<file path="src/rtl/clock_pkg.sv">
// Shared types and limits for the HH:MM clock datapath.
// Holds the edit-FSM state encoding and the wrap-around increment helpers.
package clock_pkg;

    localparam int HOUR_W = 5;
    localparam int MIN_W  = 6;

    localparam logic [HOUR_W-1:0] MAX_HOUR = HOUR_W'(23);
    localparam logic [MIN_W-1:0]  MAX_MIN  = MIN_W'(59);

    typedef enum logic [2:0] {
        RUN     = 3'd0,
        SET_HR  = 3'd1,
        SET_MIN = 3'd2,
        AL_HR   = 3'd3,
        AL_MIN  = 3'd4
    } state_t;

    // Fields wrap independently; a minute wrap never touches the hour.
    function automatic logic [HOUR_W-1:0] next_hour(input logic [HOUR_W-1:0] h);
        return (h >= MAX_HOUR) ? '0 : h + HOUR_W'(1);
    endfunction

    function automatic logic [MIN_W-1:0] next_min(input logic [MIN_W-1:0] m);
        return (m >= MAX_MIN) ? '0 : m + MIN_W'(1);
    endfunction

endpackage

</file>
<file path="src/rtl/btn_repeat.sv">
// Edge detector with hold-to-repeat for a debounced button level.
// 'inc' pulses once on the press and then periodically while the button stays held.
module btn_repeat #(
    parameter int REPEAT_DELAY = 500,
    parameter int REPEAT_RATE  = 100
) (
    input  logic clk,
    input  logic reset,
    input  logic btn,
    input  logic repeat_en,
    input  logic restart,
    output logic press,
    output logic inc
);

    localparam int CNT_W = $clog2(REPEAT_DELAY + 1);
    localparam logic [CNT_W-1:0] DELAY_C  = CNT_W'(REPEAT_DELAY);
    localparam logic [CNT_W-1:0] RELOAD_C = CNT_W'(REPEAT_DELAY - REPEAT_RATE + 1);

    logic             btn_q;
    logic             armed;
    logic             active;
    logic [CNT_W-1:0] hold_cnt;
    logic             repeat_hit;

    // 'armed' only rises once the level has been seen low, so a button held
    // through reset cannot masquerade as a fresh press.
    assign press      = btn & ~btn_q & armed;
    assign repeat_hit = active & btn & repeat_en & (hold_cnt == DELAY_C);
    assign inc        = press | repeat_hit;

    always_ff @(posedge clk) begin
        if (reset) begin
            btn_q    <= 1'b0;
            armed    <= 1'b0;
            active   <= 1'b0;
            hold_cnt <= '0;
        end else begin
            btn_q <= btn;
            armed <= armed | ~btn;
            if (!btn) begin
                active   <= 1'b0;
                hold_cnt <= '0;
            end else if (restart) begin
                active   <= active | press;
                hold_cnt <= '0;
            end else if (press) begin
                active   <= 1'b1;
                hold_cnt <= CNT_W'(1);
            end else if (active) begin
                // After the first repeat, reload so the next hit lands REPEAT_RATE later.
                if (hold_cnt == DELAY_C) begin
                    hold_cnt <= RELOAD_C;
                end else begin
                    hold_cnt <= hold_cnt + CNT_W'(1);
                end
            end
        end
    end

endmodule

</file>
<file path="src/rtl/time_set_controller.sv">
// Mode/edit sequencer: walks RUN -> SET_HR -> SET_MIN -> AL_HR -> AL_MIN on mode presses,
// edits clock and alarm time with the set button, and drives display mux and blink flags.
module time_set_controller
    import clock_pkg::*;
#(
    parameter int REPEAT_DELAY = 500,
    parameter int REPEAT_RATE  = 100,
    parameter int TIMEOUT_SEC  = 30,
    parameter int BLINK_HALF   = 250
) (
    input  logic              clk,
    input  logic              reset,
    input  logic              btn_mode,
    input  logic              btn_set,
    input  logic              tick_1hz,
    input  logic [HOUR_W-1:0] curr_hour,
    input  logic [MIN_W-1:0]  curr_min,
    output logic              load_time,
    output logic [HOUR_W-1:0] load_hour,
    output logic [MIN_W-1:0]  load_min,
    output logic [HOUR_W-1:0] alarm_hour,
    output logic [MIN_W-1:0]  alarm_min,
    output logic              alarm_en,
    output logic [HOUR_W-1:0] disp_hour,
    output logic [MIN_W-1:0]  disp_min,
    output logic              blink_hour,
    output logic              blink_min,
    output logic [2:0]        mode
);

    localparam int TO_W = $clog2(TIMEOUT_SEC + 1);
    localparam int BL_W = $clog2(BLINK_HALF + 1);
    localparam logic [TO_W-1:0] TIMEOUT_C  = TO_W'(TIMEOUT_SEC);
    localparam logic [BL_W-1:0] BLINK_LAST = BL_W'(BLINK_HALF - 1);

    state_t            state_q, state_d;
    logic              mode_q, mode_armed, mode_press;
    logic              set_press, set_inc;
    logic              edit_state, timeout_hit, field_inc, load_d;
    logic [TO_W-1:0]   timeout_cnt;
    logic [BL_W-1:0]   blink_cnt, blink_cnt_d;
    logic              blink_phase, blink_phase_d;
    logic [HOUR_W-1:0] edit_hour;
    logic [MIN_W-1:0]  edit_min;

    assign mode_press  = btn_mode & ~mode_q & mode_armed;
    assign edit_state  = (state_q != RUN);
    assign timeout_hit = edit_state && (timeout_cnt == TIMEOUT_C);
    // Mode wins over a simultaneous set; a timeout swallows both.
    assign field_inc   = set_inc & edit_state & ~mode_press & ~timeout_hit;

    btn_repeat #(
        .REPEAT_DELAY (REPEAT_DELAY),
        .REPEAT_RATE  (REPEAT_RATE)
    ) u_set_btn (
        .clk       (clk),
        .reset     (reset),
        .btn       (btn_set),
        .repeat_en (edit_state),
        .restart   (mode_press),
        .press     (set_press),
        .inc       (set_inc)
    );

    always_comb begin
        state_d = state_q;
        load_d  = 1'b0;
        if (timeout_hit) begin
            state_d = RUN;
        end else if (mode_press) begin
            case (state_q)
                RUN:     state_d = SET_HR;
                SET_HR:  state_d = SET_MIN;
                SET_MIN: begin
                    state_d = AL_HR;
                    load_d  = 1'b1;
                end
                AL_HR:   state_d = AL_MIN;
                AL_MIN:  state_d = RUN;
                default: state_d = RUN;
            endcase
        end
    end

    // Blink restarts in the visible phase whenever the state or the edited value changes.
    always_comb begin
        blink_cnt_d   = blink_cnt + BL_W'(1);
        blink_phase_d = blink_phase;
        if ((state_d != state_q) || field_inc) begin
            blink_cnt_d   = '0;
            blink_phase_d = 1'b0;
        end else if (blink_cnt == BLINK_LAST) begin
            blink_cnt_d   = '0;
            blink_phase_d = ~blink_phase;
        end
    end

    always_ff @(posedge clk) begin
        if (reset) begin
            state_q     <= RUN;
            mode_q      <= 1'b0;
            mode_armed  <= 1'b0;
            load_time   <= 1'b0;
            edit_hour   <= '0;
            edit_min    <= '0;
            alarm_hour  <= '0;
            alarm_min   <= '0;
            alarm_en    <= 1'b0;
            timeout_cnt <= '0;
            blink_cnt   <= '0;
            blink_phase <= 1'b0;
            blink_hour  <= 1'b0;
            blink_min   <= 1'b0;
        end else begin
            state_q    <= state_d;
            mode_q     <= btn_mode;
            mode_armed <= mode_armed | ~btn_mode;
            load_time  <= load_d;

            if (state_q == RUN && state_d == SET_HR) begin
                edit_hour <= curr_hour;
                edit_min  <= curr_min;
            end else if (field_inc) begin
                case (state_q)
                    SET_HR:  edit_hour  <= next_hour(edit_hour);
                    SET_MIN: edit_min   <= next_min(edit_min);
                    AL_HR:   alarm_hour <= next_hour(alarm_hour);
                    AL_MIN:  alarm_min  <= next_min(alarm_min);
                    default: ;
                endcase
            end

            if (state_q == RUN && set_press && !mode_press) begin
                alarm_en <= ~alarm_en;
            end

            if (state_d == RUN || mode_press || set_inc) begin
                timeout_cnt <= '0;
            end else if (tick_1hz && timeout_cnt != TIMEOUT_C) begin
                timeout_cnt <= timeout_cnt + TO_W'(1);
            end

            blink_cnt   <= blink_cnt_d;
            blink_phase <= blink_phase_d;
            blink_hour  <= blink_phase_d && (state_d == SET_HR || state_d == AL_HR);
            blink_min   <= blink_phase_d && (state_d == SET_MIN || state_d == AL_MIN);
        end
    end

    always_comb begin
        disp_hour = curr_hour;
        disp_min  = curr_min;
        case (state_q)
            SET_HR, SET_MIN: begin
                disp_hour = edit_hour;
                disp_min  = edit_min;
            end
            AL_HR, AL_MIN: begin
                disp_hour = alarm_hour;
                disp_min  = alarm_min;
            end
            default: ;
        endcase
    end

    assign load_hour = edit_hour;
    assign load_min  = edit_min;
    assign mode      = state_q;

endmodule
</file>
<file path="config.mk">
export PLATFORM = asap7
export DESIGN_NAME = time_set_controller
export DESIGN_NICKNAME = d
export VERILOG_FILES = /design/src/rtl/clock_pkg.sv /design/src/rtl/btn_repeat.sv /design/src/rtl/time_set_controller.sv
export SDC_FILE = /design/constraint.sdc
export NUM_CORES = 1
export LEC_CHECK = 0
export BUFFER_PORTS_ARGS = -buffer_cell BUFx2_ASAP7_75t_R
export CORE_ASPECT_RATIO = 0.6
export CORE_UTILIZATION = 58
export CORNER = BC
export CTS_CLUSTER_SIZE = 20
export DETAILED_ROUTE_END_ITERATION = 8
export PLACE_DENSITY = 0.85
export SYNTH_ARGS = -nofsm -noshare
export SYNTH_HDL_FRONTEND = slang
export SYNTH_HIERARCHICAL = 1
export SYNTH_MINIMUM_KEEP_SIZE = 0
export SYNTH_SLANG_ARGS = --single-unit
</file>
<file path="constraint.sdc">
# times in ps, capacitances in fF
create_clock -name clk -period 300 [get_ports clk]
set_input_delay 45 -clock clk [delete_from_list [all_inputs] [get_ports clk]]
set_output_delay 45 -clock clk [all_outputs]
set_load 5 [all_outputs]
</file>
Yosys cells after proc, flatten, opt, wreduce, memory -nomap -nowiden --
Cells that the tools add are included.
Word-level totals: bits in registers 57
Operators by class: bitwise logic cells 23, eq/ne operators 13, reduce and logical (&&, ||, !) cells 33, add/sub/neg operators 7, $lt $le $gt $ge 4, mux-type cells 23
Operators with widths (number):
- 6-bit 2-to-1 mux | 5
- 5-bit 2-to-1 mux | 5
- 5-bit by 1-bit adder with 5-bit output (second input constant) | 3
- 6-bit by 1-bit adder with 6-bit output (second input constant) | 2
- 3-bit by 2-bit equality test with 1-bit output (second input constant) | 4
- 6-bit >= comparator (second input constant) | 2
- 3-bit one-hot mux with 4 select lines | 1
- 6-bit one-hot mux with 2 select lines | 1
- 1-bit AND | 10
- 5-bit >= comparator (second input constant) | 2
- 5-bit one-hot mux with 2 select lines | 1
- 2-bit nonzero test | 5
- 9-bit by 1-bit adder with 9-bit output (second input constant) | 1
- 9-bit equality test (second input constant) | 1
- 9-bit 2-to-1 mux | 1
- 1-bit inverter | 9
- 3-bit OR reduction | 3
- 8-bit by 1-bit adder with 8-bit output (second input constant) | 1
- 8-bit equality test (second input constant) | 1
- 2-bit OR reduction | 4
- 1-bit logical AND | 7
- 1-bit 2-to-1 mux | 7
- 3-bit by 1-bit equality test with 1-bit output (second input constant) | 2
- 3-bit equality test (second input constant) | 2
- other kinds (12) | 23

Depth between registers and ports, before layout --
Gate-level depths: netlist of the first run.
depth in word-level cells 10, gate-level depth with buffers 9, depth with buffers taken out 9

By module --
Netlist of the first run, hierarchy kept.
Modules (own cells, without submodules):
- time_set_controller | sequential area each 13.122 um2, area each 41.786 um2, cells an instance 335, times used 1
- btn_repeat | sequential area each 3.499 um2, area each 7.523 um2, cells an instance 54, times used 1

Worst setup path after synthesis of the first run --
OpenSTA, ideal clock, no wires.
path kind reg-to-reg, start point register u_set_btn.hold_cnt[4], end point register alarm_hour[4], period minus slack after synthesis 259.5 ps, setup time 14.5 ps, setup slack 40.5 ps, arrival time 245.0 ps, cell stages (with the launch flop) 9, cell sequence DFFHQNx1 -> OR4x1 -> OR4x1 -> OAI21x1 -> INVx1 -> AO21x2 -> OR5x1 -> OR4x1 -> AOI21x1
On the way: cells in the longest elaborated chain, start to end 7
Ends and longest elaborated chain:
- start: declaration | line btn_repeat.sv:23 | logic [CNT_W-1:0] hold_cnt;
- start signal: assignment | line btn_repeat.sv:55 | hold_cnt <= hold_cnt + CNT_W'(1);
- 9-bit equality test | line btn_repeat.sv:29 | assign repeat_hit = active & btn & repeat_en & (hold_cnt == DELAY_C);
- 1-bit AND | line btn_repeat.sv:29
- 1-bit bitwise OR | line btn_repeat.sv:30 | assign inc = press | repeat_hit;
- named net set_inc | line time_set_controller.sv:38 | logic set_press, set_inc;
- 1-bit AND (3 in a row) | line time_set_controller.sv:50 | assign field_inc = set_inc & edit_state & ~mode_press & ~timeout_hit;
- 3-bit AND reduction (no source line)
- end signal: assignment | line time_set_controller.sv:127 | AL_HR: alarm_hour <= next_hour(alarm_hour);
- end: declaration | line time_set_controller.sv:21 | output logic [HOUR_W-1:0] alarm_hour,
The timed path passes the listed nets, and every way through them passes these cells. A chain may end at the register's enable or synchronous reset.

Worst setup path in the final report of the first run --
start point register state_q[0], in the netlist mode[0], end point output disp_min[0]
On the way: cells in the longest elaborated chain, start to end 3, elaborated cells on any way between the ends 7
Ends and longest elaborated chain:
- start: declaration | line time_set_controller.sv:36 | state_t state_q, state_d;
- start signal: assignment | line time_set_controller.sv:115 | state_q <= state_d;
- 3-bit by 2-bit equality test with 1-bit output, or another cell as far along | line time_set_controller.sv:153 | case (state_q)
- 2-bit OR reduction | line time_set_controller.sv:153
- 6-bit one-hot mux with 2 select lines * | line time_set_controller.sv:153
- end: declaration | line time_set_controller.sv:25 | output logic [MIN_W-1:0] disp_min,
Mark *: on every way between the ends. The rest lies on a longest branch, timed or not.

==> results of run 1 <==
==> registers in the layout, indices dropped and copies added, names as in the netlist, 3 cells and up <==
| name | flops |
|---|---|
| alarm_min | 6 |
| timeout_cnt | 5 |
| load_min | 6 |
| mode | 3 |
| alarm_hour | 5 |
| load_hour | 5 |
| u_set_btn/hold_cnt | 9 |
| blink_cnt | 8 |
==> cell type report <==
class | instances | area share (%)
clock inverter | 2 | 0.260
clock buffer | 13 | 2.39
inverter | 46 | 3.82
multi-input combinational | 271 | 52.0
sequential | 57 | 29.7
timing repair buffer | 67 | 9.12
tap | 52 | 2.70
==> final timing paths <==
check                             start               to  slack, ps
hold reg to reg         u_set_btn/armed  u_set_btn/armed         37
setup / recovery                mode[0]      disp_min[0]          8
setup reg to reg  u_set_btn/hold_cnt[4]    alarm_hour[4]         25
hold / removal                 btn_mode       mode_armed          9
==> per-layer routing <==
| layer | wire [um] | track usage [%] | vias to the layer above |
|---|---|---|---|
| M1 | - | - | 1528 |
| M2 | 416 | 24.2 | 2017 |
| M3 | 449 | 16.7 | 314 |
| M4 | 138 | 4.46 | 41 |
| M5 | 28 | 2.72 | 0 |
| M6 | 0 | 0 | 0 |
| M7 | 0 | 0 | - |
==> critical path: stages (launching register included) <==
cell and delay, ps:
DFFHQNx2_ASAP7_75t_R 55, AND2x2_ASAP7_75t_R 27, NAND2x1_ASAP7_75t_R 13, AND2x2_ASAP7_75t_R 30
BUFx3_ASAP7_75t_R 25, OAI22x1_ASAP7_75t_R 11, AO21x1_ASAP7_75t_R 17, BUFx2_ASAP7_75t_R 19
==> stage by stage <==
stage | power [mW] | worst slack, ps | cells
4_1_cts | 0.620 | 0.206 | 506
5_1_grt | 0.635 | 1.24 | 508
6_report | 0.620 | 8.14 | 508
2_1_floorplan | 0.397 | 40.5 | 389
3_5_place_dp | 0.420 | 27.4 | 488
3_3_place_gp | 0.419 | 32.7 | 488
==> Yosys cell counts (all sizes together), types with 2 or more instances <==
master and number:
BUF 15, INV 46, OA211 8, OA31 5, OR4 15, OAI21 12, XNOR2 3, AOI21 10
AO21 24, DFFHQN 57, AND5 9, OR2 9, AOI211 2, OR3 20, OA21 14, AND2 26
XOR2 10, AO32 8, OAI22 11, OR5 2, AND3 29, NOR2 8, AND4 18, NAND2 24
==> power breakdown <==
part | internal, mW | total [mW] | switching [mW]
Sequential | 0.296 | 0.307 | 0.0114
Clock | 0.103 | 0.208 | 0.105
Combinational | 0.0447 | 0.105 | 0.0602
==> logic make-up (layout without fill, tap and decap cells) <==
logic type / count (synthesis) / in the layout / synth area share (%)
compound gates: 98 / 98 / 24.0
simple gates: 160 / 160 / 30.9
xor+xnor: 13 / 13 / 4.23
buf+inv: 61 / 128 / 7.16
flops: 57 / 57 / 33.7
==> timing repair <==
action                     CTS  global route
setup endpoints to repair   11            11
gates resized for setup      2             1
pin swaps                    0             0
setup buffers                3             2
==> run summary, run 1 <==
The flow ran to the end, and the final reports show no timing, DRC or antenna violations. The number of DRC markers in iteration 0 is 63, and the floorplan row count is 26. The library cells used most frequently in the layout, excluding fill and tap cells, are BUFx2_ASAP7_75t_R, DFFHQNx1_ASAP7_75t_R, INVx1_ASAP7_75t_R, AND3x1_ASAP7_75t_R, AND2x2_ASAP7_75t_R.

In the synthesized netlist, the number of instances is 389. For this run, the number of Yosys warnings is 33. For the global-route usage over all layers, the log shows 9.80%. The final total negative setup slack is 0 ps, and the post-route standard cell area excluding fillers is 56.1 um^2.

The repair_antennas step left the layout with diodes totalling 0. The first detailed-routing pass ran for 3 iterations. The post-synth net total is 405. The cell area after placement is 54.1 um^2. The CTS clock-pin slew for the worst setup and hold paths works out to 15 ps.

The tools report the distinct cell type count of the synthesized netlist as 38. In this run the worst path has a maximum fanout of 8. The worst register-to-register path has a depth of 8. At the end of the flow, the number of nets in the layout was 468. Path class of the lowest-slack min-delay path: in2reg. During placement, the flow inserted port buffers numbering 55.

Across the whole layout, storage elements account for 16.7 um^2. For the number of design rule violations left after detail routing, the log shows 0. At the end of routability-driven placement, the weighted congestion stood at 0.558. Using the TritonRoute via totals, the vias-per-cell ratio works out to 7.68. The floorplan step defined a core boundary enclosing 83.0 um^2. In the final layout, the multi-input gates occupy 29.2 um^2. For this design the ratio of total power to cell area is 11100 mW/mm^2. The detailed router placed 3900 vias in this run.

The type of the setup path with the least slack was reg2out. The routed design has 1.03 mm of wire. The total overflow left after global routing is 0. The top cell type by area accounts for 33.7% of the synthesized area. The layout has 450 filler cells. The detail-routed net length per standard cell is 2.04 um. Number of maximum-capacitance violations: 0. After synthesis, the cell types taking the most area are DFFHQNx1_ASAP7_75t_R, AND3x1_ASAP7_75t_R, AND2x2_ASAP7_75t_R.

The worst hold-check slack is 8.75 ps. For this design, the CTS-stage hold fixing added 0 buffers. Once the floorplan was initialized, standard cells occupied 59.4% of the core.

The worst-case IR drop observed on VDD is 0.00273 V. The tools report the count of H-tree levels built during CTS as 3. The final HPWL from detailed placement came out at 792 um.

The number of stages on the worst hold path was 2; the largest net degree at the start of global routing was 17. At the worst endpoint, the arrival time is 247 ps. For the clock latency on the worst-skew pair, the log shows 46 ps. The cell at the root of the clock tree was BUFx4_ASAP7_75t_R. The synthesized area was 49.3 um^2; the static leakage was 35.9 nW. The top cell type by total area after synthesis was DFFHQNx1_ASAP7_75t_R. The die span in x works out to 13.9 um.

The tools report the number of hold violations in the final report as 0. The critical path capture point type is an output port. The floorplan step defined a die boundary enclosing 127 um^2.

The first global-routing pass estimated 1.63 mm of wire. The flip-flop cell with the highest count after synthesis is DFFHQNx1_ASAP7_75t_R. The floorplan step set the die height to 9.14 um.

TritonCTS built the clock tree. 56 I/O pins were placed. The time the final worst path needs with I/O delays and setup works out to 292 ps. For the pin with the worst max-slew slack, the measured transition is 92.9 ps. In the finished design, the share of the clock period the worst path needs comes to 97.3%.

Measured against its own limit, the worst slew margin works out to 71.0%. The run gives 0 as the number of nets with antenna violations after routing. Leading cell type in the layout, fill and taps excluded: BUFx2_ASAP7_75t_R. In the synthesized netlist the async set-or-reset flop fraction comes to 0%. The run gives 255 ps as the required time at the endpoint of the critical path. Setup repair after global routing left no endpoint under its margin. The run gives 2 as the maximum clock insertion buffer count.

Setup violations remaining at the end of the flow were counted as 0. From synthesis to final layout, the design area changed by 13.7%. After synthesis, flip-flops and latches occupy 33.7% of the total area.

The synthesis-stage register bit count was 57. Between clock sinks in the finished design, the worst skew comes to 2.39 ps. Cells with a size suffix above 1 make up 38.4% of the layout.

The final core area utilization is 67.6%, and the average footprint of a synthesized cell is 0.127 um^2. The final max-slew violation count was 0; the number of global-route vias before repair was 3522. The worst setup path is launched from a flop. For this run, the top clock speed supported by timing is 3430 MHz. The run gives 9 as the number of buffers created by CTS. The clock net in this run drives a total of 57 sinks.
No activity file was read; power rests on OpenSTA's default activity.
==> inputs of run 2 (changes only) <==
SYNTH_HIERARCHICAL = unset   (was 1)
SYNTH_MINIMUM_KEEP_SIZE = unset   (was 0)
==> run 2 against run 1 <==
Die area fell by 2.2%; cell area is 3.7% lower; sequential cell count did not move; non-clock buffer count fell by 7; final cell count down 2.0%; critical path depth stayed put; register-to-register slack gained 35 ps; first-iteration DRC count increased by 24%; worst setup slack improved by 0.92 ps; clock power increased by 33%.
==> run summary, run 2 <==
The global-route usage over all layers is 10.3% (+0.51 points). The total placed cells including tap cells is 482 (-1.2%). The count of H-tree levels built during CTS was 3 (unchanged). The tools report the worst slack at placement as 55.0 ps (+27.5 ps). The slew at the pin closest to its max-slew limit is 73.7 ps (-19.2 ps), and the standard cell core area is 78.7 um^2 (-5.2%). The run gives 25 (-3.8%) as the floorplan row count. The maximum clock insertion buffer count was 2 (unchanged).

The share of the synthesized area in the top cell type is 34.6% (+0.93 points), and the number of design rule violations left after detail routing is 0 (unchanged). The run gives 199 uW (+12%) as the net switching power figure. For the number of maximum-capacitance violations, the log shows 0 (unchanged). The overall die area is 124 um^2 (-2.2%). The CTS clock-pin slew for the worst setup and hold paths is 16 ps (+2 ps). The top cell type by total area after synthesis is DFFHQNx1_ASAP7_75t_R. The period utilization is 97.0% (-0.31 points), and the wire length on M3 is 427 um (-4.9%). Number of vias per cell after detailed routing: 7.59 (-1.1%). For the portion of total power attributed to combinational logic, the log shows 17.0% (about the same).

The detailed router used layers up to and including M5. The run gives 27.3 um^2 (-6.3%) as the area taken by multi-input logic gates. The logs give 136 um (-1.4%) for the total M4 wirelength after detailed routing and 38.8% (+5.3 points) for the fraction of power consumed by the clock network. TritonCTS built the clock tree. The logs give 0 (-3) for the post-CTS setup-driven buffer insertion count and 776 um (-2.0%) for the final HPWL from detailed placement. For the maximum ir drop on the vdd rail, the log shows 0.00442 V (+62%). The run gives 3440 MHz (+0.32%) as the maximum clock frequency. The logs give 16.7 um^2 (about the same) for the sequential cell area in the final layout and 459 (-1.9%) for the total number of nets in the final design.

Internal power component: 514 uW (+16%). The cell at the root of the clock tree is BUFx4_ASAP7_75t_R. The logs give 3396 (-3.6%) for the number of global-route vias before repair and 60.9% (+1.5 points) for the effective utilization at floorplan. The number of DRC markers in iteration 0 is 78 (+24%). The leading cell type in the layout, fill and taps excluded is BUFx2_ASAP7_75t_R. The fraction of layout instances using a drive strength above 1 works out to 36.6% (-1.8 points).

The overall die height was 9.05 um (-1.1%); the synthesis-stage register bit count was 57 (unchanged). The total power consumption of the routed design was 713 uW (+15%); the time the final worst path needs with I/O delays and setup was 291 ps (-0.923 ps). The tools report the I/O pin count as 56 (unchanged). The logs give 34.8 nW (-3.0%) for the static leakage and 1 (-97%) for the total number of yosys warnings. Most flop-heavy register: u_set_btn.hold_cnt.

For the count of clock tree sinks, the log shows 57 (unchanged). In the synthesized netlist the dominant register cell turns out to be DFFHQNx1_ASAP7_75t_R. The largest net degree at the start of global routing is 29 (+12). For the worst slew margin relative to its limit, the log shows 77.0% (+6.0 points). Leaving out fill and tap cells, the most frequent cells in the layout are BUFx2_ASAP7_75t_R, DFFHQNx1_ASAP7_75t_R, INVx1_ASAP7_75t_R, AND3x1_ASAP7_75t_R, AO21x1_ASAP7_75t_R. The number of setup violations in the final report was 0 (unchanged); the filler cell count was 419 (-6.9%).

Ranked by total cell area, the synthesized netlist is headed by DFFHQNx1_ASAP7_75t_R, AND3x1_ASAP7_75t_R, AO21x1_ASAP7_75t_R. The flow ran to the end, and the final reports show no timing, DRC or antenna violations. Type of the setup path with the least slack: reg2out.

The average footprint of a synthesized cell is 0.122 um^2 (-3.7%), and the post-synthesis sequential area ratio is 34.6% (+0.93 points). The number of buffers created by CTS came out at 9 (unchanged). The power density over the cells was 13200 mW/mm^2 (+19%). The largest registers in the layout are u_set_btn.hold_cnt (9), blink_cnt (8). The via count of the routed design is 3780 (-3.1%), and the number of hold violations in the final report is 0 (unchanged). The final max-slew violation count was 0 (unchanged). The number of iterations in the first detailed-routing pass was 3 (unchanged). The run gives 47 ps (+2 ps) as the clock latency on the worst-skew pair. STA classifies the critical path endpoint as an output port. The path class of the lowest-slack min-delay path was in2reg. For the final total negative setup slack, the log shows 0 ps (unchanged).

The post-route non-filler standard cell count is 498 (-2.0%). The setup skew after layout was 3.55 ps (+1.16 ps). The tools report the gate count after technology mapping as 393 (+1.0%). The switching fraction of total power was 27.9% (-0.63 points); the required time at the endpoint of the critical path was 255 ps (about the same). The number of nets with antenna violations after routing was 0 (unchanged). The aggregate routed wire length was 1.01 mm (-2.7%); the distinct cell type count of the synthesized netlist was 36 (-5.3%). For the global-route wire length before repair, the log shows 1.60 mm (-2.2%).

The peak fanout along the critical path is 11 (+3), and the number of gates given a new drive strength after cts is 0 (-2). The count of buffers inserted at the top-level ports was 55 (unchanged); the layout overhead on the synthesized area was 12.5%. The run gives 44.2% (-5.3 points) as the power share of the sequential group. The commonest cells after synthesis are DFFHQNx1_ASAP7_75t_R, INVx1_ASAP7_75t_R, AND3x1_ASAP7_75t_R. The aggregate global routing overflow is 0 (unchanged), and the detail-routed net length per standard cell is 2.02 um (-0.75%). The tools report the startpoint kind of the worst setup timing path as a flop. The flip-flop count of the largest register after layout is 9 (unchanged). The tools report the count of hold buffers inserted by post-cts repair as 0 (unchanged). The wire length on M2 was 400 um (-3.8%); the smallest setup slack after layout was 9.07 ps (+0.923 ps). Setup repair after global routing left no endpoint under its margin.

The tools report the synthesized area as 48.0 um^2 (-2.7%). The placer congestion estimate is 0.585 (+4.9%). The die span in x works out to 13.7 um (-1.2%). The logs give 246 ps (about the same) for the data arrival time at the worst-slack endpoint and 0 (unchanged) for the count of inserted antenna diode cells. The proportion of synthesized flip-flops having asynchronous set or reset works out to 0% (unchanged). Most repeated cell in the gate-level netlist after synthesis: DFFHQNx1_ASAP7_75t_R. The post-synth net total was 409 (+0.99%).
[run 2: final cells by class]
cell class	count	area share [%]
Tap cell	50	2.70
Clock inverter	2	0.324
Timing Repair Buffer	60	8.23
Multi-Input combinational cell	269	50.6
Clock buffer	14	3.51
Inverter	46	3.78
Sequential cell	57	30.8
[run 2: path summary, 6_finish.rpt]
path / from / end / slack [ps] / cells after the start
hold reg to reg: mode_armed / mode_armed / 47 / 1
setup / recovery: mode[1] / disp_min[3] / 9 / 7
hold / removal: btn_mode / mode_armed / 6 / 2
setup reg to reg: mode[1] / alarm_hour[3] / 59 / 6
[run 2: power groups by stage]
| stage | Sequential, mW | Clock (mW) | Combinational, mW |
|---|---|---|---|
| 2_1_floorplan | 0.319 | 0 | 0.103 |
| 3_3_place_gp | 0.324 | 0 | 0.120 |
| 3_5_place_dp | 0.324 | 0 | 0.121 |
| 4_1_cts | 0.315 | 0.278 | 0.121 |
| 5_1_grt | 0.316 | 0.287 | 0.126 |
| 6_report | 0.315 | 0.277 | 0.121 |
[run 2: cells by family (layout without fill, tap and decap cells)]
logic type / count (synthesis) / in the layout / share of synthesized area [%]
flip-flops: 57 / 57 / 34.6
AND/OR/NAND/NOR: 163 / 163 / 31.4
AO/OA/AOI/OAI: 93 / 93 / 21.1
buffers and inverters: 67 / 122 / 8.39
XOR/XNOR: 13 / 13 / 4.38
[run 2: stage by stage]
| stage | util [%] | hold WS, ps | cell area, um^2 |
|---|---|---|---|
| floorplan | - | 41.1 | 48.0 |
| global placement | 65.9 | 45.0 | 51.9 |
| detailed placement | 65.9 | 46.0 | 51.9 |
| CTS | 68.6 | 5.44 | 54.0 |
| global route | 68.6 | 3.47 | 54.0 |
| finish | 68.6 | 5.86 | 54.0 |
[run 2: routing by layer]
| metal | GRT usage, % | vias to the layer above |
|---|---|---|
| M7 | 0 | - |
| M6 | 0 | 0 |
| M5 | 3.53 | 0 |
| M4 | 4.87 | 48 |
| M3 | 17.7 | 291 |
| M2 | 24.5 | 1967 |
| M1 | - | 1474 |
[run 2: critical path, stage by stage (launching register included)]
cell and delay (ps):
DFFHQNx1_ASAP7_75t_R 61, INVx2_ASAP7_75t_R 18, AND3x1_ASAP7_75t_R 26, NOR2x1_ASAP7_75t_R 14, BUFx3_ASAP7_75t_R 27, OAI22x1_ASAP7_75t_R 14, AO21x1_ASAP7_75t_R 14, BUFx2_ASAP7_75t_R 19
==> inputs of run 3 (changes only) <==
RECOVER_POWER = 100   (was unset)
==> run 3 against run 2 <==
Wire length shrank 0.40%; worst hold slack improved by 0.10 ps; utilization decreased by 0.074 points; sequential share of layout area hardly changed; non-clock buffer count is the same; largest power group unchanged; power barely moved; critical path type unchanged; cell area shrank 0.11%; register-to-register slack barely moved; first-iteration DRC count shrank 6.4%; combinational power about the same.
==> run summary, run 3 (synthesis gave the netlist of run 2 again) <==
The run finished with clean final reports. The maximum clock insertion buffer count was 2 (unchanged); the overall die height was 9.05 um (unchanged). The count of H-tree levels built during CTS came out at 3 (unchanged).

The net switching power figure is 199 uW (about the same), and the effective utilization at floorplan is 60.9% (unchanged). The power density over the cells is 13200 mW/mm^2 (about the same), and the fraction of layout instances using a drive strength above 1 is 36.4% (-0.22 points). The tools report the total power consumption of the routed design as 713 uW (about the same). The worst hold-check slack came out at 5.97 ps (+0.105 ps). For the wire length on M2, the log shows 397 um (-0.75%). The tools report the cell at the root of the clock tree as BUFx4_ASAP7_75t_R. The maximum clock frequency was 3430 MHz (about the same); the layout overhead on the synthesized area was 12.4%. The period utilization came out at 97.0% (about the same).

The CTS clock-pin slew for the worst setup and hold paths is 16 ps (about the same), and the I/O pin count is 56 (unchanged). The wire length on M3 came out at 425 um (-0.47%). In the layout the commonest cells are BUFx2_ASAP7_75t_R, DFFHQNx1_ASAP7_75t_R, INVx1_ASAP7_75t_R, AND3x1_ASAP7_75t_R, AO21x1_ASAP7_75t_R.

Path class of the lowest-slack min-delay path: in2reg. The tools report the power share of the sequential group as 44.2% (about the same). The number of hold violations in the final report is 0 (unchanged), and the placer congestion estimate is 0.585 (unchanged). Global-route usage over all layers: 10.3% (unchanged).

The number of maximum-capacitance violations came out at 0 (unchanged). The peak fanout along the critical path was 11 (unchanged); the number of design rule violations left after detail routing was 0 (unchanged). The logs give 47 ps (about the same) for the clock latency on the worst-skew pair and 75.9% (-1.1 points) for the worst slew margin relative to its limit. Count of inserted antenna diode cells: 0 (unchanged). Overall die area: 124 um^2 (unchanged). The final total negative setup slack is 0 ps (unchanged). The global-route wire length before repair was 1.60 mm (unchanged); the number of vias per cell after detailed routing was 7.66 (+0.93%).

For the largest net degree at the start of global routing, the log shows 29 (unchanged). Ranked by flip-flop count, first place goes to u_set_btn.hold_cnt. Number of iterations in the first detailed-routing pass: 4 (+1).

The required time at the endpoint of the critical path is 255 ps (about the same). TritonCTS built the clock tree. Post-route non-filler standard cell count: 498 (unchanged). Total placed cells including tap cells: 482 (unchanged).

Startpoint kind of the worst setup timing path: a flop. The run gives 0.00442 V (about the same) as the maximum ir drop on the vdd rail. The detail-routed net length per standard cell is 2.01 um (-0.40%), and the count of clock tree sinks is 57 (unchanged). The run gives 514 uW (about the same) as the internal power component. The tools report the final max-slew violation count as 0 (unchanged). The number of nets with antenna violations after routing was 0 (unchanged); the total M4 wirelength after detailed routing was 138 um (+1.5%). The number of global-route vias before repair is 3396 (unchanged), and the final HPWL from detailed placement is 776 um (unchanged). The die span in x was 13.7 um (unchanged). The run gives 1.00 mm (-0.40%) as the aggregate routed wire length. The run gives 78.7 um^2 (unchanged) as the standard cell core area.

In the final layout, the registers with the most flip-flops are u_set_btn.hold_cnt (9), blink_cnt (8). By startpoint and endpoint, the worst setup path is classified as reg2out. For the final core area utilization, the log shows 68.5% (-0.074 points). The flip-flop count of the largest register after layout works out to 9 (unchanged).

The portion of total power attributed to combinational logic was 17.0% (about the same). Fraction of power consumed by the clock network: 38.8% (about the same). The count of buffers inserted at the top-level ports is 55 (unchanged), and the filler cell count is 421 (+0.48%). The number of buffers created by CTS was 9 (unchanged).

The run gives 0 (unchanged) as the number of setup violations in the final report. For the total number of nets in the final design, the log shows 459 (unchanged). Switching fraction of total power: 27.9% (about the same). The time the final worst path needs with I/O delays and setup came out at 291 ps (+0.210 ps).

Leaving out fill and tap cells, the most frequent cell in the layout is BUFx2_ASAP7_75t_R. The aggregate global routing overflow came out at 0 (unchanged). The logs give 3.43 ps (-0.119 ps) for the setup skew after layout and 3815 (+0.93%) for the via count of the routed design.

The run gives 34.7 nW (-0.41%) as the static leakage. For the data arrival time at the worst-slack endpoint, the log shows 246 ps (about the same). Setup repair after global routing left no endpoint under its margin. The slew at the pin closest to its max-slew limit works out to 77.2 ps (+3.57 ps).

For the floorplan row count, the log shows 25 (unchanged). The worst setup path is captured at an output port. The tools report the number of DRC markers in iteration 0 as 73 (-6.4%).
-- run 3: repair_timing --
action	CTS	global route
setup buffers	0	0
endpoints found under the setup margin	0	11
hold buffers	0	0
gates resized for setup	0	2
-- run 3: final timing paths --
path              cells past startpoint            end  startpoint  slack (ps)
setup reg to reg                      6  alarm_hour[3]     mode[1]          60
hold / removal                        2     mode_armed    btn_mode           6
hold reg to reg                       1     mode_armed  mode_armed          47
setup / recovery                      7    disp_min[0]     mode[0]           9
-- run 3: area by class of cell --
type	count	area (um^2)	area share [%]
repair buffers	60	4.40	8.16
flip-flops and latches	57	16.7	30.9
well taps	50	1.46	2.70
inverters	46	2.04	3.78
multi-input cells	269	27.3	50.6
clock inverters	2	0.175	0.324
clock buffers	14	1.90	3.51
-- run 3: power groups by stage --
stage	sequential [mW]	clock, mW	combinational (mW)
after floorplan	0.319	0	0.103
after global placement	0.324	0	0.120
after detailed placement	0.324	0	0.121
after CTS	0.315	0.278	0.121
after global routing	0.316	0.287	0.125
final	0.315	0.277	0.121
-- run 3: critical path: stages (launching register included) --
cell,delay [ps]
DFFHQNx2_ASAP7_75t_R,62
INVx2_ASAP7_75t_R,19
AND3x1_ASAP7_75t_R,27
NOR2x1_ASAP7_75t_R,14
BUFx3_ASAP7_75t_R,26
OAI22x1_ASAP7_75t_R,13
AO21x1_ASAP7_75t_R,15
BUFx2_ASAP7_75t_R,20
-- run 3: per-stage QoR --
step	area (um^2)	worst slack (ps)
6_report	53.9	8.86
5_1_grt	53.9	1.47
4_1_cts	54.0	2.23
3_5_place_dp	51.9	55.0
3_3_place_gp	51.9	57.6
2_1_floorplan	48.0	77.0
-- run 3: per-layer routing --
layer  up-vias  track usage, %
M1        1474               -
M2        1976            24.5
M3         310            17.7
M4          53            4.87
M5           2            3.53
M6           0               0
M7           -               0
